## src/rtl/alu_pkg.sv

```systemverilog
// rtl/alu_pkg.sv - shared ALU widths and shift result record types
package alu_pkg;

    localparam int ALU_WIDTH = 64;
    localparam int ALU_SHW   = 6;
    localparam int ALU_TAGW  = 8;

    typedef struct packed {
        logic zero;
        logic neg;
        logic carry;
    } alu_flags_t;

    typedef struct packed {
        logic [ALU_WIDTH-1:0] result;
        alu_flags_t           flags;
        logic [ALU_TAGW-1:0]  tag;
    } alu_result_t;

endpackage

```

## src/rtl/alu_result_fifo.sv

```systemverilog
// rtl/alu_result_fifo.sv - synchronous result FIFO with occupancy count
module alu_result_fifo
    import alu_pkg::*;
#(
    parameter int  DEPTH = 2,
    parameter type T     = alu_result_t
) (
    input  logic                       clk,
    input  logic                       rst_n,
    input  logic                       push_valid,
    output logic                       push_ready,
    input  T                           push_data,
    output logic                       pop_valid,
    input  logic                       pop_ready,
    output T                           pop_data,
    output logic [$clog2(DEPTH):0]     count
);

    localparam int PW = $clog2(DEPTH);

    T                mem [DEPTH];
    logic [PW-1:0]   wr_ptr;
    logic [PW-1:0]   rd_ptr;
    logic            push;
    logic            pop;

    // Full and empty come straight from the registered count, so neither
    // handshake input can reach a ready/valid output combinationally.
    assign push_ready = (count != (PW+1)'(DEPTH));
    assign pop_valid  = (count != '0);
    assign push       = push_valid && push_ready;
    assign pop        = pop_valid && pop_ready;
    assign pop_data   = mem[rd_ptr];

    always_ff @(posedge clk or negedge rst_n) begin
        if (!rst_n) begin
            wr_ptr <= '0;
            rd_ptr <= '0;
            count  <= '0;
            for (int i = 0; i < DEPTH; i++) begin
                mem[i] <= '0;
            end
        end else begin
            if (push) begin
                mem[wr_ptr] <= push_data;
                wr_ptr      <= wr_ptr + 1'b1;
            end
            if (pop) begin
                rd_ptr <= rd_ptr + 1'b1;
            end
            if (push && !pop) begin
                count <= count + 1'b1;
            end else if (pop && !push) begin
                count <= count - 1'b1;
            end
        end
    end

endmodule

```

## src/rtl/alu_shift_result_stage.sv

```systemverilog
// rtl/alu_shift_result_stage.sv - registered sll result stage with flags, tags and FIFO
module alu_shift_result_stage
    import alu_pkg::*;
#(
    parameter int WIDTH = ALU_WIDTH,
    parameter int SHW   = ALU_SHW,
    parameter int DEPTH = 2,
    parameter int TAGW  = ALU_TAGW
) (
    input  logic                     clk,
    input  logic                     rst_n,
    input  logic                     in_valid,
    output logic                     in_ready,
    input  logic [WIDTH-1:0]         in_a,
    input  logic [SHW-1:0]           in_shamt,
    input  logic [WIDTH-1:0]         in_result,
    output logic                     out_valid,
    input  logic                     out_ready,
    output logic [WIDTH-1:0]         out_result,
    output logic                     out_zero,
    output logic                     out_neg,
    output logic                     out_carry,
    output logic [TAGW-1:0]          out_tag,
    output logic [$clog2(DEPTH):0]   count
);

    typedef struct packed {
        logic [WIDTH-1:0] result;
        alu_flags_t       flags;
        logic [TAGW-1:0]  tag;
    } entry_t;

    logic [TAGW-1:0] tag_q;
    logic [SHW-1:0]  carry_idx;
    logic            push;
    entry_t          push_entry;
    entry_t          head;

    // The last bit shifted out of a left shift by s is a[WIDTH-s]; modulo
    // WIDTH that index is simply -s in SHW bits.
    assign carry_idx = SHW'(0) - in_shamt;
    assign push      = in_valid && in_ready;

    always_comb begin
        push_entry             = '0;
        push_entry.result      = in_result;
        push_entry.flags.zero  = (in_result == '0);
        push_entry.flags.neg   = in_result[WIDTH-1];
        push_entry.flags.carry = (in_shamt != '0) && in_a[carry_idx];
        push_entry.tag         = tag_q;
    end

    always_ff @(posedge clk or negedge rst_n) begin
        if (!rst_n) begin
            tag_q <= '0;
        end else if (push) begin
            tag_q <= tag_q + 1'b1;
        end
    end

    alu_result_fifo #(
        .DEPTH (DEPTH),
        .T     (entry_t)
    ) u_fifo (
        .clk        (clk),
        .rst_n      (rst_n),
        .push_valid (in_valid),
        .push_ready (in_ready),
        .push_data  (push_entry),
        .pop_valid  (out_valid),
        .pop_ready  (out_ready),
        .pop_data   (head),
        .count      (count)
    );

    assign out_result = head.result;
    assign out_zero   = head.flags.zero;
    assign out_neg    = head.flags.neg;
    assign out_carry  = head.flags.carry;
    assign out_tag    = head.tag;

endmodule

```

## config.mk

```make
export PLATFORM = asap7
export DESIGN_NAME = alu_shift_result_stage
export DESIGN_NICKNAME = d
export VERILOG_FILES = /design/src/rtl/alu_pkg.sv /design/src/rtl/alu_result_fifo.sv /design/src/rtl/alu_shift_result_stage.sv
export SDC_FILE = /design/constraint.sdc
export NUM_CORES = 1
export LEC_CHECK = 0
export ABC_CLOCK_PERIOD_IN_PS = 222
export BUFFER_PORTS_ARGS = -buffer_cell BUFx2_ASAP7_75t_R
export CELL_PAD_IN_SITES_DETAIL_PLACEMENT = 0
export CELL_PAD_IN_SITES_GLOBAL_PLACEMENT = 1
export CORE_ASPECT_RATIO = 1.25
export CORE_UTILIZATION = 40
export CORNER = BC
export DETAILED_ROUTE_END_ITERATION = 10
export GPL_TIMING_DRIVEN = 0
export PLACE_DENSITY = 0.77
export SETUP_SLACK_MARGIN = 30.0
export SLEW_MARGIN = 0
export SYNTH_ARGS = -nofsm -noshare
export SYNTH_HDL_FRONTEND = slang
export SYNTH_HIERARCHICAL = 1
export SYNTH_MINIMUM_KEEP_SIZE = 0
export SYNTH_SLANG_ARGS = --single-unit
```

## constraint.sdc

```tcl
# times in ps, capacitances in fF
create_clock -name clk -period 222 [get_ports clk]
set_clock_uncertainty 10 [all_clocks]
set_input_delay 44.4 -clock clk [delete_from_list [all_inputs] [get_ports clk]]
set_output_delay 44.4 -clock clk [all_outputs]
set_load 5 [all_outputs]
```

# Yosys cells after proc, flatten, opt, wreduce, memory -nomap -nowiden
# Cells that the tools add are included.
# totals
regBits,162
inputBits,138
output_inout_bits,79
# op_classes
muxes,10
n_addsub,6
bitwise_logic,2
reduce_logical,12
n_eq_ne,1
order_cmp,4
# op_table
op,count
$mux 75,4
$bwmux 150,1
$demux 75 s1,1
$logic_not 64->1,1
$add 8x1->8 const B,1
$lt 6x7->1 const B,1
$bmux 1 s6,1
$logic_and 1x1->1,6
$reduce_bool 6->1,1
$sub 1x6->6 const A,1
$ge 2x2->1 const B,2
$mux 2,2
$not 1->2,2
$reduce_bool 2->1,2
$add 1x1->1 const B,2
$add 2x1->2 const B,1
$logic_not 1->1,2
$lt 2x1->1 const B,1
$ne 2x2->1 const B,1
$sub 2x1->2 const B,1
$mux 1,1

# Logic depth before layout (Yosys ltp)
# Gate-level depths: netlist (run 1).
# logic_depth
ltp_word,6
depth_mapped,10
ltp_nobuf,8

# Modules after synthesis
# The synthesis (run 1) kept the hierarchy.
# modules_own_cells
mod,instances,area_per_inst_um2,cells_per_inst
alu_result_fifo,1,111.172,756
alu_shift_result_stage,1,18.094,152

# Worst setup path before layout (run 1)
# Ideal clock, no wire load.
# synth_path
path_kind,register to register
from,reg u_fifo.count[1]
to,reg tag_q[7]
arrival_time_ps,224.0
path_stages_with_launch,9
n_path_buf,0
setup_ps,14.7
required_ps,197.3
setup_slack_ps,-26.7
path_cell_list,DFFASRHQNx1 -> INVx3 -> NAND2x1 -> NAND3x1 -> OR3x1 -> OR2x2 -> OR3x1 -> NOR2x1 -> XNOR2x2
# synth_via
elab_chain_len,2
# synth_lines
element,line,text
start: declaration,alu_result_fifo.sv:16,output logic [$clog2(DEPTH):0] count
start signal: assignment,alu_result_fifo.sv:52,count <= count + 1'b1;
start signal: assignment,alu_result_fifo.sv:54,count <= count - 1'b1;
$ne 2x2->1,alu_result_fifo.sv:29,assign push_ready = (count != (PW+1)'(DEPTH));
named net in_ready,alu_shift_result_stage.sv:13,"output logic in_ready,"
$logic_and 1x1->1,alu_shift_result_stage.sv:42,assign push = in_valid && in_ready;
end signal: assignment,alu_shift_result_stage.sv:57,tag_q <= tag_q + 1'b1;
end: declaration,alu_shift_result_stage.sv:33,logic [TAGW-1:0] tag_q;
# The timed path passes the listed nets, and every way through them passes these cells.
# A chain may end at the register's enable or synchronous reset.

# Final worst setup path (run 1)
# layout_path
from,reg u_fifo.rd_ptr
to,out out_result[23]
# layout_via
elab_chain_len,4
# layout_lines
element,line,text
start: declaration,alu_result_fifo.sv:23,logic [PW-1:0] rd_ptr;
start signal: assignment,alu_result_fifo.sv:49,rd_ptr <= rd_ptr + 1'b1;
$not 1->2 (implied by the code),alu_result_fifo.sv:33,assign pop_data = mem[rd_ptr];
$mux 75 (implied by the code) (3 in a row),alu_result_fifo.sv:33,
end: declaration,alu_shift_result_stage.sv:19,"output logic [WIDTH-1:0] out_result,"
# No other way between the ends. The select of a mux whose other input is x is not followed.

==> flow_metrics.py, run 1 <==
metrics = {
    "run_status": {
        "status": "complete, but fails checks",
        "violations": "negative setup slack",
    },
    "cts": {
        "root_buffer": "BUFx4",
        "path_clk_slew_ps": 11,
        "htreeDepth": 4,
        "clock_latency_ps": 63,
        "clock_path_buffers": 2,
        "cts_tree": "built",
        "cts_made_buffers": 17,
        "cts.sinks": 162,
    },
    "placement": {
        "place_inst": 1431,
        "dp_hpwl_mm": 2.375,
        "port_buffers": 213,
        "place_area_um2": 157.4,
        "gp_congestion": 0.5625,
    },
    "detailed_routing": {
        "routed_via_density": 6.308,
        "num_vias": 10420,
        "drtAntennaViolNets": 0,
        "wl_per_cell_um": 2.105,
        "drt-initial-drc-count": 176,
        "drcViolationCount": 0,
        "dr.pass1.iters": 3,
        "finalWirelength_mm": 3.477,
    },
    "global_routing": {
        "track_usage_pct": 10.34,
        "grt_max_degree": 58,
        "grt_overflow": 0,
        "grt_pass1_wl_mm": 5.229,
        "grt_pass1_vias": 10020,
    },
    "finish": {
        "area_growth_pct": 52.50,
        "nets": 1632,
        "final_cells": 1652,
        "antenna_cells": 0,
        "drive_gt1_share_pct": 56.12,
        "fin_area_um2": 197.1,
    },
    "synthesis": {
        "syn_inst": 908,
        "async_flop_share_pct": 100.0,
        "ys_seq_area_share_pct": 47.51,
        "synth_area_leaders": "DFFASRHQNx1, OA21x2, NAND2x1",
        "synth.most_common_cell": "DFFASRHQNx1",
        "yosysUniqueCellTypes": 39,
        "synth_top_area_cell": "DFFASRHQNx1",
        "ys_ff_latch": 162,
        "avgSynthCellArea_um2": 0.1424,
        "netlist_top_cells_count": "DFFASRHQNx1, NAND2x1, OA21x2",
        "synthFlopType": "DFFASRHQNx1",
        "yosys_warnings": 33,
        "synth_top_area_share_pct": 47.51,
        "syn_area_um2": 129.3,
    },
    "floorplan": {
        "design.portCount": 217,
        "core_area_um2": 320.4,
        "die_w_um": 18.08,
        "design.die.area_um2": 399.5,
        "die_y_um": 22.10,
        "rows": 74,
        "start_util_pct": 40.34,
    },
    "setup_path": {
        "path_class": "reg -> out",
        "arrival_ps": 206,
        "startpoint_type": "flop",
        "cp_slowest_stage_delay_ps": 42,
        "path_cells": "BUFx6f, BUFx12f, BUFx12f, NAND2x1, OA21x2, BUFx6f",
        "cp.required_ps": 168,
        "crit_path_end_kind": "output pin",
        "slowest_stage": "DFFASRHQNx1",
        "cp_max_fo": 8,
    },
    "power": {
        "p_leak_nw": 117.6,
        "vdd_drop_max_mv": 20.64,
        "power.total_mw": 8.498,
        "power.density_nw_per_um2": 43110,
    },
    "timing": {
        "rsz0062_at_grt": "true",
        "tightest_slew_ps": 133.6,
        "worst_slack_ps": -38.21,
        "fin_crit_sh_pct": 117.2,
        "tns_ps": -2555,
        "slew_headroom_pct": 58.24,
        "drv_slew": 0,
        "holdWs_ps": 3.620,
        "setup_violations": 75,
        "fmax_mhz": 3843,
        "finalHoldViolCount": 0,
        "min_period_ps": 260.2,
    },
    "worst_hold_path": {
        "hold_path.class": "in -> reg",
    },
    "flow_run": {
        "drv_cap": 0,
    },
}
-- logic make-up after synthesis --
logic type      count (synthesis)  share of synthesized area, %
xor+xnor                        7                        0.8685
flops                         162                         47.51
other cells                     2                       0.06767
simple gates                  287                         19.91
buf+inv                       157                         8.143
compound gates                293                         23.51
-- cell type report --
class / instances / area (µm²)
fill: 1658 / 123.3
timing repair buffer: 407 / 38.96
clock inverter: 2 / 0.1604
clock buffer: 27 / 5.045
inverter: 97 / 4.330
buffer: 60 / 11.37
multi-input combinational: 587 / 64.46
sequential: 162 / 61.41
tap: 148 / 4.316
tie: 162 / 7.086
-- power by group --
group	leakage [nW]	switching [mW]	internal, mW
logic	93.5	2.32	2.69
clock network	4.82	0.401	0.627
registers	19.2	0.572	1.89
-- sequential cells by signal (all words and copies together), names as in the netlist --
signal	flops
u_fifo/mem	150
tag_q	8
u_fifo/count	2
u_fifo/rd_ptr	1
u_fifo/wr_ptr	1
-- placed cells by master, fill, tap and decap left out, types with 30 or more instances in the layout --
master	synthesis	layout
TIEHIx1	2	162
OA21x2	155	155
AO21x1	65	65
NAND2x2	0	59
BUFx12f	4	62
BUFx2	26	328
INVx1	94	94
DFFASRHQNx1	162	162
BUFx6f	8	47
NAND2x1	159	100
NOR2x2	0	59
AO21x2	30	30
-- routing by layer --
layer  GRT usage [%]  routed length, µm
M2             21.51               1183
M6                 0                  0
M7                 0                  0
M5             2.859                116
M3             22.82               1868
M4             3.051                308
-- what timing repair did --
item / CTS / global route
gates resized for setup: 280 / 134
setup buffers: 18 / 4
endpoints found under the hold margin: 179 / 22
pin swaps: 13 / 30
gates cloned: 19 / 13
hold buffers: 120 / 18
setup endpoints to repair: 164 / 234
-- worst max-delay path: cells and delay by family, from the launching register on --
kind / cells / cell delay [ps]
buf+inv: 4 / 66
flops: 1 / 42
compound gates: 1 / 18
simple gates: 1 / 9
-- through the flow --
stage / setup slack, ps / util (%)
floorplan: -17.99 / -
global placement: -44.14 / 48.90
detailed placement: -35.21 / 49.11
CTS: -37.58 / 58.09
global route: -44.78 / 61.52
finish: -38.21 / 61.52
-- path summary, 6_finish.rpt --
check / slack, ps / cells after the start / endpoint / startpoint
max in group asynchronous: 117 / 4 / u_fifo/mem[125] / rst_n
setup reg to reg: 5 / 8 / tag_q[7] / u_fifo/count[0]
hold / removal: 4 / 3 / u_fifo/mem[129] / in_result[43]
setup / recovery: -38 / 6 / out_result[23] / u_fifo/rd_ptr
hold reg to reg: 38 / 2 / u_fifo/mem[6] / u_fifo/mem[6]
min in group asynchronous: 9 / 3 / u_fifo/mem[36] / rst_n
No activity file was read; power rests on OpenSTA's default activity.
==> inputs of run 2 (changes only) <==
SETUP_SLACK_MARGIN = 10.0   (was 30.0)
SLEW_MARGIN = not set   (was 0)
==> run 2 against run 1 <==
The run still ends with negative setup slack unresolved; wire length shrank 4.9%; final cell count shrank 2.2%; cell area shrank 7.2%.
==> flow_metrics.py, run 2 (synthesized netlist as in run 1, its figures left out) <==
metrics = {
    "finish": {
        "area_growth_pct": 41.50,
        "final_cells": 1616,
        "layout_common_cells": "BUFx2, DFFASRHQNx1, TIEHIx1",
        "drive_gt1_share_pct": 50.34,
        "antenna_cells": 0,
        "nets": 1593,
        "top_regs": "u_fifo/mem: 150 flops, tag_q: 8 flops, u_fifo/count: 2 flops",
        "largest_reg_flops": 150,
        "fillers": 1703,
        "final_util_pct": 57.08,
        "fin_area_um2": 182.9,
        "final_common_cell": "BUFx2",
        "top_register": "u_fifo/mem",
    },
    "timing": {
        "tightest_slew_ps": 142.0,
        "rsz0062_at_grt": "true",
        "holdWs_ps": 3.291,
        "slew_headroom_pct": 55.61,
        "drv_slew": 0,
        "setup_violations": 75,
        "worst_slack_ps": -37.79,
        "finalHoldViolCount": 0,
        "fmax_mhz": 3849,
        "fin_crit_sh_pct": 117.0,
        "min_period_ps": 259.8,
        "tns_ps": -2590,
    },
    "detailed_routing": {
        "finalWirelength_mm": 3.307,
        "drt-initial-drc-count": 138,
        "dr.pass1.iters": 4,
        "wl_per_cell_um": 2.046,
        "num_vias": 10280,
        "drtAntennaViolNets": 0,
        "routed_via_density": 6.364,
        "drcViolationCount": 0,
    },
    "setup_path": {
        "critPathLaunch": "u_fifo/rd_ptr",
        "r2r-start": "u_fifo/count[0]",
        "cp_max_fo": 8,
        "arrival_ps": 205,
        "rrSetupSlack_ps": 5,
        "path_class": "reg -> out",
        "startpoint_type": "flop",
        "cp.required_ps": 168,
        "crit_path_end_kind": "output pin",
    },
    "global_routing": {
        "track_usage_pct": 10.06,
        "grt_pass1_vias": 9869,
        "grt_pass1_wl_mm": 5.076,
        "grt_max_degree": 68,
        "grt_overflow": 0,
    },
    "power": {
        "power.density_nw_per_um2": 43340,
        "p_leak_nw": 99.35,
        "power.total_mw": 7.927,
        "vdd_drop_max_mv": 19.28,
    },
    "cts": {
        "cts_made_buffers": 17,
        "root_buffer": "BUFx4",
        "clock_path_buffers": 2,
        "cts_tree": "built",
        "path_clk_slew_ps": 12,
        "clock_latency_ps": 64,
        "cts.sinks": 162,
        "htreeDepth": 4,
    },
    "placement": {
        "port_buffers": 213,
        "gp_congestion": 0.5524,
        "dp_slack_ps": -35.33,
        "place_inst": 1431,
        "dp_hpwl_mm": 2.339,
        "place_area_um2": 157.3,
    },
    "worst_hold_path": {
        "hold_path.class": "in -> reg",
        "hold_path.startpoint": "in_result[5]",
    },
    "floorplan": {
        "start_util_pct": 40.34,
        "design.die.area_um2": 399.5,
        "rows": 74,
        "die_y_um": 22.10,
        "die_w_um": 18.08,
        "core_area_um2": 320.4,
        "design.portCount": 217,
    },
    "run_status": {
        "status": "complete, but fails checks",
        "violations": "negative setup slack",
    },
    "flow_run": {
        "drv_cap": 0,
    },
}
-- run 2: critical path, cell delays in order (launching register included) --
cell and delay (ps):
DFFASRHQNx1 42, BUFx6f 18, BUFx12f 17, BUFx12f 18, NAND2x1 9, OA21x2 17
BUFx6f 13
-- run 2: final timing paths --
check,to,cells after the start
worst max-delay path,out_result[35],6
worst min-delay path,u_fifo/mem[16],3
worst max register to register,tag_q[7],8
worst min register to register,u_fifo/mem[6],2
max in group asynchronous,u_fifo/mem[66],4
min in group asynchronous,u_fifo/mem[30],4
-- run 2: final cells by class --
| type | count | area (µm²) | area share, % |
|---|---|---|---|
| sequential | 162 | 61.41 | 33.58 |
| multi-input combinational | 587 | 60.38 | 33.01 |
| timing repair buffer | 368 | 30.92 | 16.91 |
| buffer | 60 | 9.025 | 4.934 |
| tie | 162 | 7.086 | 3.874 |
| clock buffer | 23 | 4.651 | 2.543 |
| inverter | 97 | 4.330 | 2.367 |
| tap | 148 | 4.316 | 2.360 |
| clock inverter | 9 | 0.7873 | 0.4305 |
-- run 2: metal layers --
layer / share of wire (%) / track usage [%] / vias to the layer above / routed length, µm
M3: 53 / 21.72 / 595 / 1737
M2: 35 / 21.27 / 5663 / 1172
M1: - / - / 3914 / -
M6: 0 / 0 / 0 / 0
M5: 3.2 / 2.717 / 2 / 106
M7: 0 / 0 / - / 0
M4: 8.7 / 3.297 / 110 / 289
-- run 2: timing repair --
action                                 4_1_cts  5_1_grt
pin swaps                                   10       21
setup buffers                                9        3
cloned                                       3        5
hold buffers                               129        4
endpoints found under the hold margin      162        4
gates resized for setup                    132       87
setup endpoints to repair                  143      140
-- run 2: power by group --
part / leakage, nW / total, mW / internal [mW] / switching (mW)
Clock: 5.01 / 1.05 / 0.611 / 0.444
Combinational: 75.1 / 4.50 / 2.32 / 2.18
Sequential: 19.2 / 2.37 / 1.89 / 0.485
==> inputs of run 3 (changes only) <==
BUFFER_PORTS_ARGS = -buffer_cell BUFx4_ASAP7_75t_R   (was -buffer_cell BUFx2_ASAP7_75t_R)
==> run 3 against run 2 <==
The flow still finishes with violations (negative setup slack); hold slack improved by 0.28 ps; fmax shrank 0.93%; die area is the same; sequential share of layout area is 0.56 points lower; final cell count down 2.4%; first-iteration DRC count is 59% higher; via count is 1.4% lower; worst setup slack worse by 2.4 ps; core utilization is 0.96 points higher; sequential cell count is the same; largest power group unchanged.
==> flow_metrics.py, run 3 (synthesized netlist as in run 1, its figures left out) <==
metrics = {
    "timing": {
        "rsz0062_at_grt": "true",
        "tightest_slew_ps": 128.3,
        "min_period_ps": 262.2,
        "finalHoldViolCount": 0,
        "worst_slack_ps": -40.22,
        "holdWs_ps": 3.567,
        "fmax_mhz": 3814,
        "fin_crit_sh_pct": 118.1,
        "slew_headroom_pct": 59.91,
        "drv_slew": 0,
        "setup_violations": 75,
    },
    "setup_path": {
        "rrSetupSlack_ps": 5,
        "path_cells": "BUFx6f, BUFx12f, BUFx12f, NAND2x1, OA21x2, BUFx6f",
        "path_class": "reg -> out",
        "r2r_cells": 8,
        "arrival_ps": 208,
        "cp_max_fo": 8,
        "critPathLaunch": "u_fifo/rd_ptr",
        "slowest_stage": "DFFASRHQNx1",
        "cp_slowest_stage_delay_ps": 42,
        "startpoint_type": "flop",
        "cp.required_ps": 168,
        "crit_path_end_kind": "output pin",
        "timing.rr.end": "tag_q[7]",
        "r2r-start": "u_fifo/count[0]",
    },
    "placement": {
        "place_area_um2": 162.9,
        "dp_hpwl_mm": 2.345,
        "gp_congestion": 0.5533,
        "port_buffers": 213,
        "place_inst": 1429,
    },
    "finish": {
        "final_common_cell": "BUFx4",
        "area_growth_pct": 43.89,
        "top_register": "u_fifo/mem",
        "drive_gt1_share_pct": 48.08,
        "layout_common_cells": "BUFx4, DFFASRHQNx1, TIEHIx1",
        "nets": 1554,
        "fin_area_um2": 186.0,
        "antenna_cells": 0,
        "top_regs": "u_fifo/mem: 150 flops, tag_q: 8 flops, u_fifo/count: 2 flops",
        "largest_reg_flops": 150,
        "final_util_pct": 58.04,
        "final_cells": 1577,
    },
    "cts": {
        "cts.sinks": 162,
        "path_clk_slew_ps": 13,
        "cts_made_buffers": 17,
        "cts_tree": "built",
        "htreeDepth": 4,
        "root_buffer": "BUFx4",
        "clock_latency_ps": 63,
        "clock_path_buffers": 2,
    },
    "worst_hold_path": {
        "hold_path.startpoint": "in_result[55]",
        "hold_end": "u_fifo/mem[141]",
        "hold_path.class": "in -> reg",
        "min_path_cells": 3,
    },
    "detailed_routing": {
        "finalWirelength_mm": 3.311,
        "wl_m3_mm": 1.718,
        "num_vias": 10140,
        "dr.pass1.iters": 4,
        "wl_per_cell_um": 2.100,
        "drtAntennaViolNets": 0,
        "routed_via_density": 6.427,
        "m4WireLength_um": 306,
        "drt-initial-drc-count": 220,
        "drcViolationCount": 0,
        "m2_length_mm": 1.179,
    },
    "floorplan": {
        "rows": 74,
        "design.portCount": 217,
        "core_area_um2": 320.4,
        "start_util_pct": 40.34,
        "design.die.area_um2": 399.5,
        "die_w_um": 18.08,
        "die_y_um": 22.10,
    },
    "global_routing": {
        "grt_max_degree": 163,
        "grt_overflow": 0,
        "grt_pass1_vias": 9380,
        "track_usage_pct": 9.826,
        "grt_pass1_wl_mm": 4.972,
    },
    "run_status": {
        "violations": "negative setup slack",
        "status": "complete, but fails checks",
    },
    "power": {
        "p_leak_nw": 104.8,
        "vdd_drop_max_mv": 19.30,
        "power.density_nw_per_um2": 43930,
        "power.total_mw": 8.170,
    },
    "flow_run": {
        "drv_cap": 0,
    },
}
run 3: cell count changes in the layout (fill, tap and decap cells not counted), sizes merged:
cell	delta
BUF	-41
INV	+2
run 3: where the power goes:
| group | switching (mW) | internal [mW] | leakage (nW) | total [mW] |
|---|---|---|---|---|
| combinational | 2.21 | 2.62 | 81.1 | 4.83 |
| clock | 0.443 | 0.539 | 4.53 | 0.983 |
| sequential | 0.471 | 1.89 | 19.2 | 2.36 |
| total | 3.12 | 5.05 | 105 | 8.17 |
run 3: final cells by class:
cell class | instances | area, µm²
tap | 148 | 4.316
fill | 1704 | 134.4
tie | 162 | 7.086
clock buffer | 21 | 4.082
sequential | 162 | 61.41
multi-input combinational | 587 | 59.62
timing repair buffer | 329 | 34.79
clock inverter | 11 | 0.9185
inverter | 97 | 4.316
buffer | 60 | 9.462
run 3: routing by layer:
| layer | GRT usage [%] | vias to the layer above | share of wire [%] |
|---|---|---|---|
| M2 | 20.94 | 5590 | 36 |
| M3 | 20.93 | 591 | 52 |
| M4 | 3.366 | 119 | 9.2 |
| M5 | 2.677 | 0 | 3.2 |
| M1 | - | 3836 | - |
| M6 | 0 | 0 | 0 |
| M7 | 0 | - | 0 |
run 3: repair_timing:
item	4_1_cts	5_1_grt
pin swaps	7	16
endpoints found under the hold margin	129	53
setup buffers	10	8
hold buffers	64	22
endpoints found under the setup margin	82	180
gates resized for setup	145	86
gates cloned	3	7
run 3: worst max-delay path: cells and delay by family (launching register included):
family                 cells  cell delay, ps
DFF                        1              42
buffers and inverters      4              68
AOI/OAI and AO/OA          1              18
and+or+nand+nor            1               9
run 3: per-stage QoR:
| step | setup TNS [ps] | worst slack, ps |
|---|---|---|
| 5_1_grt | -3232 | -49.56 |
| 2_1_floorplan | -43.95 | -17.99 |
| 6_report | -2567 | -40.22 |
| 4_1_cts | -2643 | -39.41 |
| 3_5_place_dp | -246.7 | -36.12 |
| 3_3_place_gp | -231.8 | -36.16 |
run 3: worst max-delay path by stage:
stage | endpoint | slack (ps) | cells past startpoint
detailed placement | u_fifo/mem[8] | -36 | 10
floorplan | u_fifo/mem[8] | -18 | 10
global route | out_result[28] | -50 | 6
CTS | out_result[28] | -39 | 6
global placement | u_fifo/mem[8] | -36 | 10
finish | out_result[37] | -40 | 6
